[src/rtl/huffman_pkg.sv]
// huffman_pkg: shared widths, table entry field positions and FSM state encoding
package huffman_pkg;
  localparam int ADDR_W  = 6;
  localparam int DATA_W  = 12;
  localparam int LEN_W   = 4;
  localparam int CODE_W  = 8;
  localparam int MAX_LEN = 8;
  localparam int LEN_LO  = 8;
  localparam int CODE_LO = 0;
  typedef enum logic [1:0] {IDLE, FETCH, LOAD, SHIFT} state_e;
endpackage

[src/rtl/huffman_if.sv]
// huffman_if: symbol input, table read port and serial output bundle
// master: symbol source / table / bit sink side; slave: the encoder
interface huffman_if #(
  parameter int ADDR_W = huffman_pkg::ADDR_W,
  parameter int DATA_W = huffman_pkg::DATA_W
);
  logic [ADDR_W-1:0] sym;
  logic              sym_valid;
  logic              sym_ready;
  logic              mem_modeselect;
  logic [ADDR_W-1:0] mem_addr;
  logic [DATA_W-1:0] mem_data;
  logic              ser_bit;
  logic              ser_valid;
  logic              ser_ready;
  logic              ser_last;
  logic              err;
  modport master (
    output sym, sym_valid, mem_data, ser_ready,
    input  sym_ready, mem_modeselect, mem_addr, ser_bit, ser_valid, ser_last, err
  );
  modport slave (
    input  sym, sym_valid, mem_data, ser_ready,
    output sym_ready, mem_modeselect, mem_addr, ser_bit, ser_valid, ser_last, err
  );
endinterface

[src/rtl/huffman_shifter.sv]
// huffman_shifter: MSB-first code serializer with valid/ready output handshake
// load_i/len_i/code_i start a code; ser_*_o are registered; done_o flags the last-bit handshake
module huffman_shifter import huffman_pkg::*; (
  input  logic              clock,
  input  logic              reset_n,
  input  logic              load_i,
  input  logic [LEN_W-1:0]  len_i,
  input  logic [CODE_W-1:0] code_i,
  input  logic              ser_ready_i,
  output logic              ser_bit_o,
  output logic              ser_valid_o,
  output logic              ser_last_o,
  output logic              done_o
);
  logic [CODE_W-1:0] sh_q, sh_d, aligned;
  logic [LEN_W-1:0]  cnt_q, cnt_d;
  logic              bit_q, bit_d, valid_q, valid_d, last_q, last_d, adv;
  // left-justify the code so its top bit is always at the MSB
  assign aligned = code_i << (LEN_W'(CODE_W) - len_i);
  assign adv     = valid_q & ser_ready_i;
  assign done_o  = adv & last_q;
  always_comb begin
    sh_d    = load_i ? aligned << 1 : adv ? sh_q << 1 : sh_q;
    bit_d   = load_i ? aligned[CODE_W-1] : adv ? sh_q[CODE_W-1] : bit_q;
    cnt_d   = load_i ? len_i : adv ? cnt_q - 1'b1 : cnt_q;
    valid_d = load_i ? 1'b1 : adv ? cnt_q != LEN_W'(1) : valid_q;
    last_d  = load_i ? len_i == LEN_W'(1) : adv ? cnt_q == LEN_W'(2) : last_q;
  end
  always_ff @(posedge clock or negedge reset_n) begin
    if (!reset_n) begin
      sh_q    <= '0;
      cnt_q   <= '0;
      bit_q   <= 1'b0;
      valid_q <= 1'b0;
      last_q  <= 1'b0;
    end else begin
      sh_q    <= sh_d;
      cnt_q   <= cnt_d;
      bit_q   <= bit_d;
      valid_q <= valid_d;
      last_q  <= last_d;
    end
  end
  assign ser_bit_o   = bit_q;
  assign ser_valid_o = valid_q;
  assign ser_last_o  = last_q;
endmodule

[src/rtl/huffman_tx.sv]
// huffman_tx: table-driven Huffman encoder emitting one code bit per handshake
// clock/reset_n plain ports; bus (slave) carries sym, table read port, serial output and err
module huffman_tx #(
  parameter int ADDR_W  = huffman_pkg::ADDR_W,
  parameter int DATA_W  = huffman_pkg::DATA_W,
  parameter int MAX_LEN = huffman_pkg::MAX_LEN
) (
  input logic      clock,
  input logic      reset_n,
  huffman_if.slave bus
);
  import huffman_pkg::*;
  state_e            state_q;
  logic [ADDR_W-1:0] mem_addr_q;
  logic              err_q, legal, load, done;
  logic [DATA_W-1:0] entry;
  logic [LEN_W-1:0]  len;
  logic [CODE_W-1:0] code;
  assign entry = bus.mem_data;
  assign len   = entry[LEN_LO +: LEN_W];
  assign code  = entry[CODE_LO +: CODE_W];
  assign legal = len != '0 && int'(len) <= MAX_LEN;
  assign load  = state_q == LOAD && legal;
  always_ff @(posedge clock or negedge reset_n) begin
    if (!reset_n) begin
      state_q    <= IDLE;
      mem_addr_q <= '0;
      err_q      <= 1'b0;
    end else begin
      err_q <= 1'b0;
      case (state_q)
        IDLE: if (bus.sym_valid) begin
          mem_addr_q <= bus.sym;
          state_q    <= FETCH;
        end
        FETCH: state_q <= LOAD;
        LOAD: begin
          state_q <= legal ? SHIFT : IDLE;
          err_q   <= !legal;
        end
        SHIFT: if (done) state_q <= IDLE;
        default: state_q <= IDLE;
      endcase
    end
  end
  // gated by reset_n so the block refuses symbols while held in reset
  assign bus.sym_ready      = reset_n && state_q == IDLE;
  assign bus.mem_modeselect = 1'b0;
  assign bus.mem_addr       = mem_addr_q;
  assign bus.err            = err_q;
  huffman_shifter u_shift (
    .clock       (clock),
    .reset_n     (reset_n),
    .load_i      (load),
    .len_i       (len),
    .code_i      (code),
    .ser_ready_i (bus.ser_ready),
    .ser_bit_o   (bus.ser_bit),
    .ser_valid_o (bus.ser_valid),
    .ser_last_o  (bus.ser_last),
    .done_o      (done)
  );
endmodule

[src/flat_wrapper.sv]
// flat-port wrapper written by rule: the top's interface ports become plain ports
module huffman_tx_flat import huffman_pkg::*;
#(
  parameter int ADDR_W  = huffman_pkg::ADDR_W,
  parameter int DATA_W  = huffman_pkg::DATA_W,
  parameter int MAX_LEN = huffman_pkg::MAX_LEN
)
  (clock, reset_n, bus_sym, bus_sym_valid, bus_mem_data, bus_ser_ready, bus_sym_ready, bus_mem_modeselect, bus_mem_addr, bus_ser_bit, bus_ser_valid, bus_ser_last, bus_err);
  huffman_if #(.ADDR_W(ADDR_W), .DATA_W(DATA_W)) bus_i ();
  input logic clock;
  input logic reset_n;
  input wire logic [$bits(bus_i.sym)-1:0] bus_sym;
  input wire logic [$bits(bus_i.sym_valid)-1:0] bus_sym_valid;
  input wire logic [$bits(bus_i.mem_data)-1:0] bus_mem_data;
  input wire logic [$bits(bus_i.ser_ready)-1:0] bus_ser_ready;
  output wire logic [$bits(bus_i.sym_ready)-1:0] bus_sym_ready;
  output wire logic [$bits(bus_i.mem_modeselect)-1:0] bus_mem_modeselect;
  output wire logic [$bits(bus_i.mem_addr)-1:0] bus_mem_addr;
  output wire logic [$bits(bus_i.ser_bit)-1:0] bus_ser_bit;
  output wire logic [$bits(bus_i.ser_valid)-1:0] bus_ser_valid;
  output wire logic [$bits(bus_i.ser_last)-1:0] bus_ser_last;
  output wire logic [$bits(bus_i.err)-1:0] bus_err;
  assign bus_i.sym = bus_sym;
  assign bus_i.sym_valid = bus_sym_valid;
  assign bus_i.mem_data = bus_mem_data;
  assign bus_i.ser_ready = bus_ser_ready;
  assign bus_sym_ready = bus_i.sym_ready;
  assign bus_mem_modeselect = bus_i.mem_modeselect;
  assign bus_mem_addr = bus_i.mem_addr;
  assign bus_ser_bit = bus_i.ser_bit;
  assign bus_ser_valid = bus_i.ser_valid;
  assign bus_ser_last = bus_i.ser_last;
  assign bus_err = bus_i.err;
  huffman_tx #(.ADDR_W(ADDR_W), .DATA_W(DATA_W), .MAX_LEN(MAX_LEN)) u_core (.clock(clock), .reset_n(reset_n), .bus(bus_i));
endmodule
[config.mk]
export PLATFORM = asap7
export DESIGN_NAME = huffman_tx_flat
export DESIGN_NICKNAME = d
export VERILOG_FILES = /design/src/rtl/huffman_pkg.sv /design/src/rtl/huffman_if.sv /design/src/rtl/huffman_shifter.sv /design/src/rtl/huffman_tx.sv /design/src/flat_wrapper.sv
export SDC_FILE = /design/constraint.sdc
export NUM_CORES = 1
export LEC_CHECK = 0
export ABC_CLOCK_PERIOD_IN_PS = 292
export BUFFER_PORTS_ARGS = -buffer_cell BUFx2_ASAP7_75t_R
export CORE_MARGIN = 1
export CORE_UTILIZATION = 44
export CORNER = TC
export DETAILED_ROUTE_END_ITERATION = 6
export GPL_ROUTABILITY_DRIVEN = 0
export PLACE_DENSITY_LB_ADDON = 0.08
export SETUP_SLACK_MARGIN = 50.0
export SYNTH_ARGS = -nofsm -noshare
export SYNTH_HDL_FRONTEND = slang
export SYNTH_SLANG_ARGS = --single-unit
[constraint.sdc]
# times in ps, capacitances in fF
create_clock -name clock -period 292 [get_ports clock]
set_input_delay 14.6 -clock clock [delete_from_list [all_inputs] [get_ports clock]]
set_output_delay 14.6 -clock clock [all_outputs]
set_load 0.5 [all_outputs]
==> flow_metrics.tcl, run 1 <==
set metrics [dict create \
    vdd_drop_max_mv 3.33 \
    switchingPower_uw 183 \
    min_from "bus_mem_data[0]" \
    final_layout_size_suffix_gt1_share_pct 36.8 \
    synth_cell_types 27 \
    synth_comb_area_leader "compound AO/OA/AOI/OAI gates" \
    arrival_ps 261 \
    p_per_area_nw_per_um2 17300 \
    avgRoutedWirePerCell_um 1.68 \
    seq_area_frac_synth_pct 37.6 \
    h-tree-depth 1 \
    fp.dieH_um 9.26 \
    clkTransAtPathRegs_ps 42 \
    rsz0062_at_grt "false" \
    grt_pass1_wl_um 793 \
    start_kind "flip-flop" \
    drv_cap 0 \
    synth_cells 170 \
    period_share_pct 78.4 \
    cts.sinks 23 \
    clkPwrFrac_pct 10.7 \
    row_count 26 \
    portBuffers 32 \
    fmax_mhz 4370 \
    grt_usage_pct 7.00 \
    fin_worst_skew_ps 5.76 \
    die_w_um 9.26 \
    grt.overflow.total 0 \
    run_status "finished clean" \
    slew_headroom_pct 65.1 \
    hold_viol 0 \
    die_area_sq_um 85.7 \
    routed_wl_um 480 \
    power.internal_uw 316 \
    insertion_delay_ps 50 \
    ys_seq_elements 23 \
    drtPass1Iterations 2 \
    crit_type "reg2reg" \
    synth_xor_area_share_pct 4.85 \
    crit_fanout 13 \
    cts_tree "built" \
    tns_ps 0 \
    rr_startpoint "u_core.state_q[1]" \
    swShare_pct 36.7 \
    nNetsFinal 257 \
    num-fill-cells 276 \
    synth_warnings 1 \
    synthToLayoutAreaGrowth_pct 24.2 \
    drv_slew 0 \
    ant_nets 0 \
    io_pins 34 \
    synthAdderAreaFrac_pct 0 \
    yosys.area_share.simple_pct 23.2 \
    place_hpwl_um 373 \
    grt_max_degree 24 \
    hold_class "in2reg" \
    postCtsSetupRepairBufs 0 \
    vias 1789 \
    multi_input_area_sq_um 12.6 \
    synth-compound-area-share_pct 25.9 \
    worst_setup_path_end_kind "flip-flop" \
    finalSetupViolCount 0 \
    grt_pass1_vias 1681 \
    required_ps 324 \
    period_needed_ps 229 \
    route.detailed.drc 0 \
    regArea_sq_um 8.72 \
    sequentialPowerShare_pct 39.3 \
    diodes 0 \
    initial_core_util_pct 46.0 \
    post-route-util_pct 57.1 \
    via_per_inst 6.26 \
    power_uw 498 \
    numCtsBuffers 3 \
    core_region_area_sq_um 50.4 \
    syn-cell-area_sq_um 23.2 \
    critPathLaunch "u_core.state_q[1]" \
    tightestPinTransition_ps 112 \
    p_leak_nw 17.9 \
    clock-root-buffer "BUFx2" \
    cts_buffer_depth 2 \
    combPwrFrac_pct 50.0 \
    drt-initial-drc-count 57 \
    synth.avg_cell_area_sq_um 0.136 \
]
==> per-stage QoR <==
step,std cells,hold WS [ps],setup WS (ps),instance area [sq um]
2_1_floorplan,192,-6.56,71.4,24.1
4_1_cts,286,0.970,63.6,28.8
3_3_place_gp,267,34.2,64.2,27.2
3_5_place_dp,267,35.0,57.0,27.2
6_report,286,1.60,63.1,28.8
5_1_grt,286,0.871,52.2,28.8
==> worst max-delay path: stages (launching register included) <==
cell         delay, ps
DFFASRHQNx1         78
INVx1               30
AND2x4              37
AND2x4              33
AO221x1             33
==> layer usage <==
metal	track usage, %	wire length [um]	vias to the layer above
M7	0	0	-
M6	0	0	0
M5	1.97	10	0
M4	1.79	46	10
M3	13.9	236	92
M2	16.4	187	980
M1	-	-	707
==> state kept, by name, indices dropped and copies added, names as in the netlist <==
| signal | count |
|---|---|
| u_core.u_shift.cnt_q | 4 |
| u_core.bus.mem_addr | 6 |
| u_core.state_q | 2 |
| u_core.u_shift.ser_bit_o | 1 |
| u_core.u_shift.ser_last_o | 1 |
| u_core.u_shift.sh_q | 7 |
| u_core.u_shift.ser_valid_o | 1 |
| u_core.bus.err | 1 |
==> worst paths after layout <==
| kind | slack, ps | to | cells after the start |
|---|---|---|---|
| worst min register to register | 55 | u_core.u_shift.ser_valid_o | 1 |
| worst max-delay path | 63 | u_core.u_shift.sh_q[5] | 4 |
| min in group asynchronous | 5 | u_core.u_shift.cnt_q[2] | 3 |
| worst min-delay path | 2 | u_core.u_shift.sh_q[1] | 3 |
| worst max register to register | 63 | u_core.u_shift.sh_q[5] | 4 |
| max in group asynchronous | 256 | u_core.u_shift.sh_q[5] | 3 |
==> cells in the mapped netlist <==
library cell | count | share of area, %
DFFASRHQNx1 | 23 | 38
INVx1 | 21 | 4.0
AND3x1 | 19 | 7.2
AO21x1 | 15 | 5.7
BUFx2 | 9 | 2.8
NOR2x1 | 9 | 3.4
OR3x1 | 9 | 3.4
OA211x2 | 8 | 4.0
XNOR2x2 | 7 | 4.8
AOI221x1 | 6 | 5.3
AND4x1 | 5 | 2.2
OA21x2 | 5 | 2.2
OR2x2 | 5 | 1.9
NAND2x1 | 4 | 1.5
AND2x2 | 3 | 1.1
AO31x2 | 3 | 3.0
AO32x1 | 3 | 1.5
AOI21x1 | 3 | 1.5
AND5x1 | 2 | 1.0
BUFx6f | 2 | 1.3
OAI21x1 | 2 | 1.0
OR4x1 | 2 | 0.88
AND2x4 | 1 | 0.63
AO221x1 | 1 | 0.63
OA221x2 | 1 | 1.0
TIEHIx1 | 1 | 0.19
TIELOx1 | 1 | 0.19
==> placed cells by master (no fill, tap or decap), types with 3 or more instances in the layout <==
cell type,instances
NOR2x1,9
NAND2x1,4
AOI21x1,3
DFFASRHQNx1,23
AOI221x1,6
TIEHIx1,23
AO21x1,15
AND4x1,5
INVx1,21
AO31x2,3
BUFx2,50
OA211x2,8
AO32x1,3
OA21x2,5
XNOR2x2,7
OR3x1,9
AND3x1,19
OR2x2,5
==> area by class of cell <==
type / instances / share of cell area (%)
Tap cell: 52 / 5.27
Timing Repair Buffer: 49 / 12.5
Clock buffer: 4 / 1.47
Multi-Input combinational cell: 113 / 43.6
Tie cell: 24 / 3.65
Sequential cell: 23 / 30.3
Inverter: 21 / 3.19
==> power groups by stage <==
stage | Combinational, mW | Clock (mW) | Sequential [mW]
after floorplan | 0.203 | 0 | 0.192
after global placement | 0.242 | 0 | 0.197
after detailed placement | 0.245 | 0 | 0.199
after CTS | 0.251 | 0.0541 | 0.196
after global routing | 0.262 | 0.0567 | 0.199
final | 0.249 | 0.0531 | 0.196
==> cell families (layout without fill, tap and decap cells) <==
| kind of cell | count (synthesis) | in the layout |
|---|---|---|
| AOI/OAI and AO/OA | 47 | 47 |
| xor gates and xnor gates | 7 | 7 |
| buffers and inverters | 32 | 74 |
| DFF | 23 | 23 |
| and+or+nand+nor | 59 | 59 |
| other | 2 | 24 |
==> timing repair <==
action | in CTS | in global routing
resized for setup | 1 | 0
hold endpoints to repair | 30 | 0
setup endpoints to repair | 1 | 0
hold buffers | 15 | 0
Note: power is estimated with default switching activity, not from simulation.
==> run 2, diff against run 1 <==
--- a/config.mk
+++ b/config.mk
@@ -5,7 +5,7 @@
 export SDC_FILE = /design/constraint.sdc
 export NUM_CORES = 1
 export LEC_CHECK = 0
-export ABC_CLOCK_PERIOD_IN_PS = 292
+export ABC_CLOCK_PERIOD_IN_PS = 210
 export BUFFER_PORTS_ARGS = -buffer_cell BUFx2_ASAP7_75t_R
 export CORE_MARGIN = 1
 export CORE_UTILIZATION = 44
==> constraint.sdc (replaced) <==
# times in ps, capacitances in fF
create_clock -name clock -period 210 [get_ports clock]
set_input_delay 10.5 -clock clock [delete_from_list [all_inputs] [get_ports clock]]
set_output_delay 10.5 -clock clock [all_outputs]
set_load 0.5 [all_outputs]
==> run 2 against run 1 <==
  * Sequential share of layout area shrank 4.2 points
  * Register-to-register slack got worse by 60 ps
  * Non-clock buffer count increased by 30
  * Largest power group unchanged
  * Routed wire length increased by 14%
  * Combinational power increased by 120%
  * Count of clock-buffer cells in the layout unchanged
  * Setup slack got worse by 60 ps
  * Via count up 13%
  * Utilization increased by 9.1 points
  * Sequential power increased by 33%
  * Maximum frequency increased by 11%
  * Clock skew is 1.2 ps lower
==> flow_metrics.tcl, run 2 (synthesized netlist as in run 1, its figures left out) <==
set metrics [dict create \
    avgRoutedWirePerCell_um 1.71 \
    start_kind "flip-flop" \
    fin_worst_skew_ps 4.59 \
    run_status "finished clean" \
    worst_setup_path_end_kind "flip-flop" \
    final.setup.worst_slack_ps 3.18 \
    row_count 26 \
    period_needed_ps 207 \
    routed_wl_um 546 \
    die_w_um 9.26 \
    drv_cap 0 \
    tightestPinTransition_ps 76.0 \
    cts_buffer_depth 2 \
    fmax_mhz 4840 \
    tns_ps 0 \
    p_leak_nw 23.9 \
    hold_viol 0 \
    drv_slew 0 \
    via_per_inst 6.33 \
    grt_usage_pct 7.66 \
    clkTransAtPathRegs_ps 38 \
    final_layout_size_suffix_gt1_share_pct 47.6 \
    layout_commonest_cell "BUFx2" \
    clock-root-buffer "BUFx2" \
    initial_core_util_pct 46.0 \
    whs_ps 5.06 \
    rsz0062_at_grt "true" \
    finalSetupViolCount 0 \
    ant_nets 0 \
    insertion_delay_ps 48 \
    grt_max_degree 24 \
    hold_class "in2reg" \
    largest_reg_flops 7 \
    multi_input_area_sq_um 13.8 \
    core_region_area_sq_um 50.4 \
    grt_pass1_wl_um 861 \
    h-tree-depth 1 \
    drtPass1Iterations 3 \
    die_area_sq_um 85.7 \
    regArea_sq_um 8.72 \
    fp.dieH_um 9.26 \
    slew_headroom_pct 76.3 \
    drt-initial-drc-count 66 \
    required_ps 254 \
    arrival_ps 251 \
    vdd_drop_max_mv 5.89 \
    route.detailed.drc 0 \
    grt_pass1_vias 1847 \
    io_pins 34 \
    cts.sinks 23 \
    crit_fanout 7 \
    dp_slack_ps 1.45 \
    diodes 0 \
    regMostFlops "u_core.u_shift.sh_q" \
    vias 2020 \
    mostFrequentLayoutCells "BUFx2 (43), BUFx3 (28), DFFASRHQNx1 (23), TIEHIx1 (23), INVx1 (19)" \
    nNetsFinal 290 \
    synthToLayoutAreaGrowth_pct 44.0 \
    p_per_area_nw_per_um2 25700 \
    period_share_pct 98.5 \
    place_hpwl_um 377 \
    grt.overflow.total 0 \
    crit_type "reg2reg" \
    cts_tree "built" \
    num-fill-cells 266 \
    portBuffers 32 \
    numCtsBuffers 3 \
]
[run 2: cell type report]
type / count / area share (%)
repair buffers: 79 / 21.1
multi-input cells: 116 / 41.3
inverters: 21 / 2.88
flip-flops and latches: 23 / 26.1
clock buffers: 4 / 0.874
tie cells: 24 / 3.15
well taps: 52 / 4.55
[run 2: critical path, stage by stage (launching register included)]
cell,delay (ps)
DFFASRHQNx1,76
INVx3,24
BUFx6f,25
AND3x1,27
AOI221x1,14
AO221x1,35
[run 2: stage by stage]
step | area [sq um] | instances | util, % | power [mW]
floorplan | 24.8 | 192 | - | 0.577
global placement | 28.4 | 275 | 56.2 | 0.639
detailed placement | 28.4 | 275 | 56.2 | 0.645
CTS | 32.2 | 313 | 63.8 | 0.809
global route | 33.4 | 319 | 66.2 | 0.886
finish | 33.4 | 319 | 66.2 | 0.857
[run 2: repair_timing]
action	in CTS	in global routing
pin swaps	13	13
setup buffers	14	6
cloned	4	0
resized for setup	16	12
hold endpoints to repair	30	0
hold buffers	16	0
setup endpoints to repair	33	33
[run 2: final timing paths]
kind,start,end,slack (ps),cells after the start
max,u_core.u_shift.ser_valid_o,u_core.u_shift.sh_q[5],3,5
min,bus_mem_data[4],u_core.u_shift.sh_q[5],5,3
max reg2reg,u_core.u_shift.ser_valid_o,u_core.u_shift.sh_q[5],3,5
min reg2reg,u_core.u_shift.sh_q[1],u_core.u_shift.sh_q[1],75,2
max in group asynchronous,reset_n,u_core.u_shift.sh_q[4],175,4
min in group asynchronous,reset_n,u_core.state_q[0],9,4
[run 2: report_power, final]
group,switching (mW),internal (mW)
Combinational,0.222,0.318
Sequential,0.0442,0.217
Clock,0.0371,0.0195
Total,0.304,0.554
[run 2: layer usage]
metal / wire length, um / vias to the layer above / track usage [%]
M1: - / 777 / -
M2: 204 / 1132 / 17.0
M3: 283 / 99 / 16.1
M4: 47 / 12 / 2.08
M5: 11 / 0 / 1.97
M6: 0 / 0 / 0
M7: 0 / - / 0
